$ cat config.mk
export PLATFORM = asap7
export DESIGN_NAME = health_ctrl
export DESIGN_NICKNAME = d
export VERILOG_FILES = /design/src/rtl/health_pkg.sv /design/src/rtl/health_edge_rise.sv /design/src/rtl/health_ctrl.sv
export SDC_FILE = /design/constraint.sdc
export NUM_CORES = 1
export LEC_CHECK = 0
export BUFFER_PORTS_ARGS = -buffer_cell BUFx2_ASAP7_75t_R
export CAP_MARGIN = 10
export CORE_ASPECT_RATIO = 1.4
export CORE_MARGIN = 1
export CORE_UTILIZATION = 40
export CORNER = BC
export DETAILED_ROUTE_END_ITERATION = 10
export SLEW_MARGIN = 5
export SYNTH_ARGS = -nofsm -noshare
export SYNTH_HDL_FRONTEND = slang
export SYNTH_HIERARCHICAL = 1
export SYNTH_MINIMUM_KEEP_SIZE = 0
export SYNTH_SLANG_ARGS = --single-unit
$ cat constraint.sdc
# times in ps, capacitances in fF
create_clock -name clk -period 210 [get_ports clk]
set_clock_uncertainty 5 [all_clocks]
set_input_delay 42 -clock clk [delete_from_list [all_inputs] [get_ports clk]]
set_output_delay 42 -clock clk [all_outputs]
set_load 3 [all_outputs]
$ cat src/rtl/health_pkg.sv
// Shared types and default parameters for the player health controller.
package health_pkg;

    localparam int HEART_W = 2;

    localparam int DEFAULT_MAX_HEARTS    = 3;
    localparam int DEFAULT_INVULN_FRAMES = 90;
    localparam int DEFAULT_BLINK_FRAMES  = 8;

    typedef enum logic [1:0] {
        ALIVE  = 2'd0,
        INVULN = 2'd1,
        DEAD   = 2'd2
    } state_t;

endpackage

$ cat src/rtl/health_edge_rise.sv
// Registered rising-edge detector: one-cycle pulse the cycle after din first
// samples high. Reusable for button inputs.
module edge_rise (
    input  logic clk,
    input  logic reset,
    input  logic din,
    output logic rise
);

    logic din_d;

    // NOTE: sequential state uses non-blocking assignments so every flop
    // samples pre-edge values regardless of statement order.
    always_ff @(posedge clk) begin
        if (reset) begin
            din_d <= 1'b0;
            rise  <= 1'b0;
        end else begin
            din_d <= din;
            rise  <= din & ~din_d;
        end
    end

endmodule

$ cat src/rtl/health_ctrl.sv
// Player health controller: saturating heart count, post-hit invulnerability
// with sprite blink, game-over flag, and a frame-synchronous heart count.
module health_ctrl
    import health_pkg::*;
#(
    parameter int MAX_HEARTS    = DEFAULT_MAX_HEARTS,
    parameter int INVULN_FRAMES = DEFAULT_INVULN_FRAMES,
    parameter int BLINK_FRAMES  = DEFAULT_BLINK_FRAMES
) (
    input  logic               clk,
    input  logic               reset,
    input  logic               frame_tick,
    input  logic               collision,
    input  logic               heal,
    input  logic               restart,
    output logic [HEART_W-1:0] num_hearts,
    output logic               game_over,
    output logic               invuln,
    output logic               player_blink,
    output logic               hit_pulse
);

    localparam int INV_W = $clog2(INVULN_FRAMES + 1);
    localparam int BLK_W = (BLINK_FRAMES > 1) ? $clog2(BLINK_FRAMES) : 1;

    localparam logic [HEART_W-1:0] FULL      = HEART_W'(MAX_HEARTS);
    localparam logic [HEART_W-1:0] ONE_HEART = HEART_W'(1);
    localparam logic [INV_W-1:0]   INV_LOAD  = INV_W'(INVULN_FRAMES);
    localparam logic [INV_W-1:0]   INV_ONE   = INV_W'(1);
    localparam logic [BLK_W-1:0]   BLK_LAST  = BLK_W'(BLINK_FRAMES - 1);
    localparam logic [BLK_W-1:0]   BLK_ONE   = BLK_W'(1);

    state_t             state;
    logic [HEART_W-1:0] health;
    logic [INV_W-1:0]   inv_cnt;
    logic [BLK_W-1:0]   blink_cnt;
    logic               hit;

    edge_rise u_col_edge (
        .clk   (clk),
        .reset (reset),
        .din   (collision),
        .rise  (hit)
    );

    always_ff @(posedge clk) begin
        if (reset) begin
            state        <= ALIVE;
            health       <= FULL;
            num_hearts   <= FULL;
            inv_cnt      <= '0;
            blink_cnt    <= '0;
            game_over    <= 1'b0;
            invuln       <= 1'b0;
            player_blink <= 1'b0;
            hit_pulse    <= 1'b0;
        end else begin
            hit_pulse <= 1'b0;
            // Renderer only sees health changes at frame boundaries.
            if (frame_tick)
                num_hearts <= health;

            case (state)
                ALIVE: begin
                    if (hit) begin
                        hit_pulse <= 1'b1;
                        if (health > ONE_HEART) begin
                            health       <= health - ONE_HEART;
                            inv_cnt      <= INV_LOAD;
                            blink_cnt    <= '0;
                            player_blink <= 1'b1;
                            invuln       <= 1'b1;
                            state        <= INVULN;
                        end else begin
                            // Fatal hit bypasses the frame-synchronous update.
                            health     <= '0;
                            num_hearts <= '0;
                            game_over  <= 1'b1;
                            state      <= DEAD;
                        end
                    end else if (heal && health < FULL) begin
                        health <= health + ONE_HEART;
                    end
                end

                INVULN: begin
                    if (heal && health < FULL)
                        health <= health + ONE_HEART;
                    if (frame_tick) begin
                        inv_cnt <= inv_cnt - INV_ONE;
                        if (inv_cnt == INV_ONE) begin
                            invuln       <= 1'b0;
                            player_blink <= 1'b0;
                            state        <= ALIVE;
                        end else if (blink_cnt == BLK_LAST) begin
                            blink_cnt    <= '0;
                            player_blink <= ~player_blink;
                        end else begin
                            blink_cnt <= blink_cnt + BLK_ONE;
                        end
                    end
                end

                DEAD: begin
                    if (restart) begin
                        health    <= FULL;
                        game_over <= 1'b0;
                        state     <= ALIVE;
                    end
                end

                default: state <= ALIVE;
            endcase
        end
    end

endmodule
After elaboration in Yosys (flattened, before gate mapping)

Index checks and enable logic that the tools add are counted.

Register bits: 22
Output and inout port bits: 6
Input bits: 6
Word-level logic and storage cells: 85

Magnitude comparators: 2
Equality and inequality tests: 12
Multiplexer cells: 39
Bitwise gates (word level): 4
$add $sub $neg: 4
Reductions and logical operators: 13

Operators by type and width:

| operator                                                             | count |
|---|---|
| 2-bit 2-to-1 mux                                                     | 13 |
| 7-bit 2-to-1 mux                                                     | 3 |
| 3-bit 2-to-1 mux                                                     | 5 |
| 5-bit AND reduction                                                  | 3 |
| 7-bit case mux with 2 select lines                                   | 1 |
| 2-bit != test, second input constant                                 | 6 |
| 2-bit case mux with 3 select lines                                   | 2 |
| 4-bit AND reduction                                                  | 3 |
| 1-bit 2-to-1 mux                                                     | 11 |
| 7-bit by 1-bit == test with 1-bit output, second input constant      | 1 |
| 7-bit by 1-bit subtractor with 7-bit output, second input constant   | 1 |
| 1-bit case mux with 2 select lines                                   | 3 |
| 3-bit case mux with 2 select lines                                   | 1 |
| 2-bit nonzero test                                                   | 2 |
| 3-bit by 1-bit adder with 3-bit output, second input constant        | 1 |
| 3-bit == test, second input constant                                 | 1 |
| 3-bit != test, second input constant                                 | 1 |
| 1-bit inverter                                                       | 3 |
| 3-bit nonzero test                                                   | 1 |
| 2-bit by 1-bit adder with 2-bit output, second input constant        | 1 |
| 2-bit by 1-bit == test with 1-bit output, second input constant      | 1 |
| 2-bit == test, second input constant                                 | 1 |
| 2-bit by 1-bit > comparator with 1-bit output, second input constant | 1 |
| 2-bit zero test                                                      | 1 |
| other kinds (7)                                                      | 7 |

Depth between registers and ports, before layout

Gate-level depths: netlist of the first run.

Depth after elaboration: 5
Depth in mapped cells: 7
Mapped depth without buffers: 5

Modules after synthesis

The synthesis of the first run kept the hierarchy.

Modules (own cells, without submodules):

| module      | area each (um^2) | seq. area each (um^2) | cells an instance | instances |
|---|---|---|---|---|
| health_ctrl | 16.869           | 5.832                 | 135               | 1 |
| edge_rise   | 0.875            | 0.583                 | 6                 | 1 |

Worst setup path before layout of the first run

OpenSTA, ideal clock, no wires.

Path kind: flip-flop to flip-flop
Start point: register state[0]
End point: register inv_cnt[5]
Buffers on the path: 2
Required time: 190.0 ps
Path slack: 31.0 ps
Arrival: 159.0 ps
Library setup time: 15.0 ps
Cell stages (with the launch flop): 7
Cell sequence: DFFHQNx1 > BUFx6f > AND3x1 > BUFx6f > AO22x2 > AND5x1 > OA21x2

Longest elaborated chain between the ends: 3
Elaborated cells between the ends (all ways): 8
Those cells by class: 4 x eq/ne; 1 x mux; 3 x reduce/logical

Ends and longest elaborated chain:

| element                                                                     | line              | text |
|---|---|---|
| start: declaration                                                          | health_ctrl.sv:33 | `state_t state;` |
| start signal: assignment                                                    | health_ctrl.sv:48 | `state <= ALIVE;` |
| start signal: assignment                                                    | health_ctrl.sv:73 | `state <= INVULN;` |
| start signal: assignment                                                    | health_ctrl.sv:79 | `state <= DEAD;` |
| 2-bit by 1-bit == test with 1-bit output or 2-bit zero test (tied branches) | health_ctrl.sv:63 | `case (state)` |
| 2-bit != test (no source line), or another cell as far along                | -                 |  |
| 4-bit AND reduction (no source line)                                        | -                 |  |
| end signal: assignment                                                      | health_ctrl.sv:90 | `inv_cnt <= inv_cnt - INV_ONE;` |
| end: declaration                                                            | health_ctrl.sv:35 | `logic [INV_W-1:0] inv_cnt;` |

Several ways; a longest one is shown, not always the timed one.
A chain may end at the register's enable or synchronous reset.

Worst setup path in the final report of the first run

Start point: register u_col_edge.rise
End point: register blink_cnt[2]

Longest elaborated chain between the ends: 2

Ends and longest elaborated chain:

| element                                                   | line                   | text |
|---|---|---|
| start: declaration                                        | health_edge_rise.sv:7  | `output logic rise` |
| start signal: assignment                                  | health_edge_rise.sv:20 | `rise <= din & ~din_d;` |
| 2-bit by 1-bit != test with 1-bit output (no source line) | -                      |  |
| 5-bit AND reduction (no source line)                      | -                      |  |
| end signal: assignment                                    | health_ctrl.sv:99      | `blink_cnt <= blink_cnt + BLK_ONE;` |
| end: declaration                                          | health_ctrl.sv:36      | `logic [BLK_W-1:0] blink_cnt;` |

No other way between the ends.

==> results_dict.tcl, run 1 <==
set metrics [dict create \
    period_share 0.927 \
    vdd_drop_max_v 0.00515 \
    rsz0062_at_grt "no" \
    firstDrtPassIters 2 \
    synth.distinct_cells 29 \
    placed_cells 208 \
    clkTransAtPathRegs_ps 27 \
    power_density_mw_per_mm2 16300 \
    dp_slack_ps 21.0 \
    syn_nets 147 \
    cp_cell_sequence "INVx1, AND3x1, AOI22x1, BUFx3, OR4x1, AOI211x1" \
    cts_tree "built" \
    wl_um 311 \
    ant_nets 0 \
    grt_max_degree 14 \
    max_freq_mhz 5140 \
    num_io_pins 12 \
    vias_per_cell 6.09 \
    crit_type "reg -> reg" \
    grt_pass1_vias 1217 \
    holdPathStages 2 \
    die_area_sq_um 75.4 \
    path_max_fanout 8 \
    slew_headroom 0.852 \
    instances_no_fill 211 \
    r2r-end "blink_cnt[2]" \
    layout_setup_ws_ps 15.3 \
    tns_ps 0 \
    worst_setup_path_end_kind "register" \
    hp-start "collision" \
    r2r_start "u_col_edge/rise" \
    overflow 0 \
    clock_path_buffers 2 \
    fin_nets 163 \
    remaining_drc_errors 0 \
    hold_class "in -> reg" \
    row_count 28 \
    wl_per_cell_um 1.47 \
    reg2reg_setup_slack_ps 15 \
    min_to "u_col_edge/rise" \
    ys_ff_latch 22 \
    m4_length_um 20 \
    clock-root-buffer "BUFx2" \
    dr_wl_m3_um 171 \
    grt_pass1_wl_um 524 \
    drtIter0Drc 39 \
    htreeDepth 1 \
    antenna_cells 0 \
    cp.arrival_ps 213 \
    gp_congestion 0.522 \
    wl_m2_um 111 \
    dpl.hpwl_um 239 \
    core_area_sq_um 42.0 \
    clk_latency_ps 35 \
    hold_slack_ps 11.4 \
    die_w_um 7.63 \
    synthCells 141 \
    area_growth_pct 14.3 \
    grt_use_total 0.0530 \
    hold_viol 0 \
    synth_largest_area_cell "DFFHQNx1" \
    yosysSeqAreaShare 0.362 \
    layout_common_cells "DFFHQNx1, INVx1, BUFx2" \
    avgSynthCellArea_sq_um 0.126 \
    cp_data_required_time_ps 229 \
    drv_slew 0 \
    leakagePower_nw 11.8 \
    initial_core_util 0.422 \
    cts_setup_buffers 0 \
    yosys_warnings 33 \
    die_h_um 9.88 \
    ff2ff_path_depth 6 \
    total_power_mw 0.331 \
    synth_top_area_frac 0.362 \
    syn_area_sq_um 17.7 \
    drv_cap 0 \
    final_common_cell "DFFHQNx1" \
    outcome "finished, final reports clean" \
    cp-start-kind "register" \
    port_buffers 11 \
    clkSinkCount 22 \
    yosys-top-cells-area "DFFHQNx1, AO21x1, AND3x1" \
    slowest_delay_ps 38 \
    cts_buffers 3 \
    holdBufCountCts 0 \
    tightest_slew_ps 47.4 \
    vias 1284 \
    drive_above_1_share 0.310 \
    finalSetupViolCount 0 \
    period_needed_ps 195 \
    cts_resized 0 \
    cp_slowest_cell "DFFHQNx1" \
]
==> through the flow <==
step,instance area (sq um),util
CTS,20.3,0.482
floorplan,17.7,-
finish,20.3,0.482
detailed placement,20.1,0.477
global placement,20.1,0.477
global route,20.3,0.482
==> synthesized netlist by cell type <==
library cell	n
OA211x2	6
AO21x1	12
NOR3x1	3
AOI21x1	4
INVx1	21
AO32x1	2
OA21x2	5
AOI22x1	1
BUFx6f	3
OR5x1	1
OR4x1	2
AND5x1	4
DFFHQNx1	22
AND4x1	4
BUFx2	4
AO221x1	2
AND3x2	1
NOR2x1	3
NAND2x1	7
AND2x2	8
AOI211x1	2
OA31x2	2
INVx2	3
OR3x1	4
OAI21x1	1
AND3x1	11
AO22x2	1
AO211x2	1
NAND3x1	1
==> critical path, delay by kind of cell (launching register included) <==
kind / cells / cell delay (ps)
compound gates: 2 / 32
flops: 1 / 38
buf+inv: 2 / 41
simple gates: 2 / 66
==> sequential cells by signal (all words and copies together) (netlist names) <==
register / flops
num_hearts: 2
u_col_edge/rise: 1
invuln: 1
hit_pulse: 1
inv_cnt: 7
health: 2
player_blink: 1
game_over: 1
blink_cnt: 3
state: 2
u_col_edge/din_d: 1
==> cell type report <==
cell class                      count  area [sq um]
Tap cell                           56          1.63
Clock buffer                        3         0.219
Multi-Input combinational cell     88          9.51
Inverter                           24          1.09
Timing Repair Buffer               18          1.41
Sequential cell                    22          6.42
Fill cell                         231          21.8
==> worst max-delay path by stage <==
stage	from	to	slack, ps	cells after the start
final	u_col_edge/rise	blink_cnt[2]	15	6
after global routing	u_col_edge/rise	blink_cnt[2]	8	6
after CTS	u_col_edge/rise	blink_cnt[2]	16	6
after detailed placement	u_col_edge/rise	blink_cnt[2]	21	6
after global placement	u_col_edge/rise	blink_cnt[2]	25	6
after floorplan	state[0]	inv_cnt[5]	31	6
==> report_power, final <==
group,switching (mW),leakage (nW),internal (mW),total [mW]
clock network,0.0472,0.130,0.0197,0.0668
registers,0.0103,3.45,0.170,0.181
logic,0.0429,8.26,0.0403,0.0832
total,0.100,11.8,0.230,0.331
==> logic make-up (layout without fill, tap and decap cells) <==
group,after synthesis,count (layout),synth area share
AND/OR/NAND/NOR,49,49,0.272
AO/OA/AOI/OAI,39,39,0.264
buffers and inverters,31,45,0.103
flip-flops,22,22,0.362
==> per-layer routing <==
metal / GRT usage / share of wire / vias to the layer above
M1: - / - / 527
M2: 0.105 / 0.36 / 694
M3: 0.115 / 0.55 / 53
M4: 0.0175 / 0.064 / 10
M5: 0.0173 / 0.023 / 0
M6: 0 / 0 / 0
M7: 0 / 0 / -
No activity file was read; power rests on OpenSTA's default activity.
==> run 2, diff against run 1 <==
--- a/config.mk
+++ b/config.mk
@@ -14,2 +14,3 @@
 export DETAILED_ROUTE_END_ITERATION = 10
+export GPL_TIMING_DRIVEN = 0
 export SLEW_MARGIN = 5
==> constraint.sdc (replaced) <==
# times in ps, capacitances in fF
create_clock -name clk -period 210 [get_ports clk]
set_clock_uncertainty 5 [all_clocks]
set_input_delay 21 -clock clk [delete_from_list [all_inputs] [get_ports clk]]
set_output_delay 21 -clock clk [all_outputs]
set_load 3 [all_outputs]
==> results_dict.tcl, run 2 (synthesized netlist as in run 1, its figures left out) <==
set metrics [dict create \
    clkSinkCount 22 \
    grt_max_degree 13 \
    leakagePower_nw 12.2 \
    top_layer "M5" \
    drtIter0Drc 22 \
    grt_pass1_wl_um 553 \
    grt_pass1_vias 1279 \
    num_io_pins 12 \
    hold_slack_ps 2.99 \
    die_h_um 9.88 \
    fin_nets 166 \
    cts_resized 0 \
    gp_congestion 0.489 \
    hp-start "collision" \
    stdcell_area_sq_um 20.7 \
    clkTransAtPathRegs_ps 28 \
    dr_wl_m3_um 171 \
    hold_viol 0 \
    outcome "finished, final reports clean" \
    p_sw_mw 0.105 \
    cts_buffers 3 \
    tightest_slew_ps 42.8 \
    port_buffers 10 \
    slew_headroom 0.866 \
    placed_cell_area_sq_um 20.1 \
    vdd_drop_max_v 0.00576 \
    p_clk_frac 0.235 \
    period_needed_ps 188 \
    wl_m2_um 117 \
    largest_reg_flops 7 \
    htreeDepth 1 \
    ant_nets 0 \
    cp-start-kind "register" \
    dp_slack_ps 23.8 \
    crit_type "reg -> reg" \
    period_share 0.893 \
    holdPathStages 3 \
    vias_per_cell 6.23 \
    dpl.hpwl_um 240 \
    grt_use_total 0.0555 \
    worst_setup_path_end_kind "register" \
    max_flop_register "inv_cnt" \
    clk_latency_ps 36 \
    remaining_drc_errors 0 \
    layout_common_cells "DFFHQNx1, INVx1, BUFx2" \
    sw_frac_of_total 0.301 \
    p_comb_frac 0.246 \
    p_int_mw 0.243 \
    overflow 0 \
    firstDrtPassIters 2 \
    hold_class "in -> reg" \
    row_count 28 \
    top_regs "inv_cnt x7, blink_cnt x3" \
    initial_core_util 0.422 \
    cts_setup_buffers 0 \
    r2r-end "blink_cnt[2]" \
    reg2reg_setup_slack_ps 22 \
    min_to "u_col_edge/din_d" \
    ff2ff_path_depth 7 \
    instances_no_fill 215 \
    final_common_cell "DFFHQNx1" \
    final_core_util 0.493 \
    r2r_start "state[0]" \
    cp_data_required_time_ps 230 \
    power_density_mw_per_mm2 16800 \
    drv_slew 0 \
    clock-root-buffer "BUFx2" \
    layout_setup_ws_ps 22.4 \
    drv_cap 0 \
    fillerInstances 213 \
    placed_cells 207 \
    wl_um 320 \
    area_growth_pct 16.8 \
    cts_tree "built" \
    clock_path_buffers 2 \
    finalSetupViolCount 0 \
    die_area_sq_um 75.4 \
    antenna_cells 0 \
    m4_length_um 23 \
    die_w_um 7.63 \
    drive_above_1_share 0.327 \
    vias 1339 \
    power_frac_seq 0.520 \
    rsz0062_at_grt "no" \
    tns_ps 0 \
    cp.arrival_ps 207 \
    core_area_sq_um 42.0 \
    max_freq_mhz 5330 \
    total_power_mw 0.348 \
    path_max_fanout 10 \
    wl_per_cell_um 1.49 \
]
==> run 2: final cells by class <==
| class | count | area (sq um) | share of cell area |
|---|---|---|---|
| multi-input cells | 88 | 9.51 | 0.459 |
| flip-flops and latches | 22 | 6.42 | 0.309 |
| well taps | 56 | 1.63 | 0.0788 |
| inverters | 24 | 1.09 | 0.0527 |
| repair buffers | 14 | 1.02 | 0.0492 |
| plain buffers | 7 | 0.729 | 0.0352 |
| clock buffers | 4 | 0.335 | 0.0162 |
==> run 2: critical path, stage by stage, from the launching register on <==
cell and delay, ps:
DFFHQNx1 43, BUFx6f 17, AND3x1 21, BUFx6f 17
AOI22x1 11, BUFx6f 19, OR4x1 28, AOI211x1 11
==> run 2: routing by layer <==
| layer | global-route usage | vias to the layer above |
|---|---|---|
| M2 | 0.113 | 720 |
| M4 | 0.0175 | 12 |
| M5 | 0.0200 | 0 |
| M7 | 0 | - |
| M3 | 0.117 | 73 |
| M6 | 0 | 0 |
| M1 | - | 534 |
==> run 2: what timing repair did <==
item                                    4_1_cts  5_1_grt
hold endpoints to repair                      3        0
hold buffers                                  4        0
endpoints found under the setup margin        0        0
==> run 2: how the worst max path moves through the flow <==
stage,start,to,slack [ps],cells past startpoint
after global routing,state[0],blink_cnt[2],16,7
final,state[0],blink_cnt[2],22,7
after detailed placement,inv_cnt[1],blink_cnt[1],24,4
after CTS,state[0],blink_cnt[2],23,7
after floorplan,state[0],inv_cnt[5],31,6
after global placement,inv_cnt[1],blink_cnt[1],24,4
==> run 2: power by group through the flow <==
stage          Clock (mW)  Combinational (mW)  Sequential, mW
2_1_floorplan           0              0.0723           0.186
3_3_place_gp            0              0.0826           0.187
3_5_place_dp            0              0.0839           0.187
4_1_cts            0.0845              0.0856           0.181
5_1_grt            0.0865              0.0893           0.182
6_report           0.0817              0.0854           0.181
==> run 3, diff against run 2 <==
Settings changed: CORE_UTILIZATION 40 to 58, PLACE_DENSITY set to 0.76, REMOVE_ABC_BUFFERS set to 1.
==> results_dict.tcl, run 3 (synthesized netlist as in run 1, its figures left out) <==
set metrics [dict create \
    cp_data_required_time_ps 240 \
    layout_setup_ws_ps 6.55 \
    finalSetupViolCount 0 \
    slowest_delay_ps 61 \
    row_count 23 \
    startpoint "state[0]" \
    dpl.hpwl_um 218 \
    hold_viol 0 \
    num_io_pins 12 \
    worst_setup_path_end_kind "register" \
    clkSinkCount 22 \
    hold_slack_ps 0.818 \
    wl_per_cell_um 1.51 \
    cts_buffers 3 \
    wl_m2_um 102 \
    dr_wl_m3_um 160 \
    max_freq_mhz 4920 \
    final_common_cell "INVx1" \
    die_area_sq_um 57.0 \
    initial_core_util 0.615 \
    hold_class "in -> reg" \
    cts_setup_buffers 0 \
    largest_reg_flops 7 \
    vias 1278 \
    cp-start-kind "register" \
    core_area_sq_um 28.8 \
    overflow 0 \
    remaining_drc_errors 0 \
    tightest_slew_ps 71.3 \
    top_regs "inv_cnt x7, blink_cnt x3" \
    firstDrtPassIters 2 \
    crit_type "reg -> reg" \
    die_h_um 8.54 \
    port_buffers 11 \
    hp-start "reset" \
    area_growth_pct 10.9 \
    antenna_cells 0 \
    path_max_fanout 11 \
    cp.arrival_ps 234 \
    vias_per_cell 6.49 \
    die_w_um 6.67 \
    total_power_mw 0.341 \
    cp_cell_sequence "AND3x2, AOI22x1, OR5x1, OA211x2" \
    max_flop_register "inv_cnt" \
    ant_nets 0 \
    htreeDepth 1 \
    leakagePower_nw 11.4 \
    period_needed_ps 203 \
    path_buf_inv 0 \
    tns_ps 0 \
    layout_common_cells "INVx1, DFFHQNx1, BUFx2" \
    power_density_mw_per_mm2 17300 \
    fin_nets 158 \
    m4_length_um 23 \
    dp_slack_ps -20.9 \
    period_share 0.969 \
    clock-root-buffer "BUFx2" \
    drv_cap 0 \
    grt_use_total 0.0691 \
    r2r_start "state[0]" \
    gp_congestion 0.489 \
    drtIter0Drc 36 \
    clock_path_buffers 2 \
    wl_um 297 \
    vdd_drop_max_v 0.00767 \
    grt_max_degree 15 \
    drv_slew 0 \
    rsz0062_at_grt "no" \
    cp_slowest_cell "DFFHQNx2" \
    slew_headroom 0.777 \
    grt_pass1_vias 1262 \
    outcome "finished, final reports clean" \
    drive_above_1_share 0.311 \
    clk_latency_ps 36 \
    cts_tree "built" \
    clkTransAtPathRegs_ps 28 \
    critical-path-top-delay-family "simple AND/OR/NAND/NOR gates" \
    grt_pass1_wl_um 499 \
]
==> run 3: changes by cell type in the layout (fill, tap and decap cells not counted) <==
cell / change
AND3x1: -1
AND3x2: +1
BUFx2: -5
BUFx6f: -3
DFFHQNx1: -2
DFFHQNx2: +2
==> run 3: where the power goes <==
group          leakage (nW)  internal [mW]  switching (mW)
Sequential             3.54          0.171          0.0126
Combinational          7.65         0.0374          0.0400
Clock                 0.217         0.0310          0.0496
==> run 3: area by class of cell <==
cell class	count	area [sq um]
tap	46	1.34
inverter	24	1.09
multi-input combinational	88	9.52
sequential	22	6.44
clock buffer	4	0.335
timing repair buffer	13	0.948
fill	167	9.16
==> run 3: worst paths after layout <==
kind	to	slack, ps	depth (start not counted)
max	inv_cnt[3]	7	4
min	invuln	0.8	2
max reg2reg	inv_cnt[3]	7	4
min reg2reg	u_col_edge/rise	30	1
==> run 3: metal layers <==
metal / part of all wire / GRT usage / vias up
M5: 0.037 / 0.0268 / 0
M3: 0.54 / 0.155 / 70
M4: 0.077 / 0.0213 / 10
M1: - / - / 518
M2: 0.34 / 0.132 / 680
M6: 0 / 0 / 0
M7: 0 / 0 / -
==> run 3: worst register-to-register path, stage delays in order (launching register included) <==
cell and delay (ps):
DFFHQNx2 61, AND3x2 42, AOI22x1 33, OR5x1 37, OA211x2 26
==> run 3: metrics by stage <==
stage	cells	instance area (sq um)	util
finish	197	19.7	0.683
global route	197	19.7	0.683
CTS	196	19.6	0.679
detailed placement	191	19.2	0.664
global placement	191	19.2	0.664
floorplan	134	17.0	-
==> run 3: timing repair <==
action | CTS | global route
pin swaps | 0 | 1
endpoints found under the setup margin | 6 | 1
hold buffers | 1 | 1
gates cloned | 0 | 0
hold endpoints to repair | 2 | 1
gates resized for setup | 2 | 1
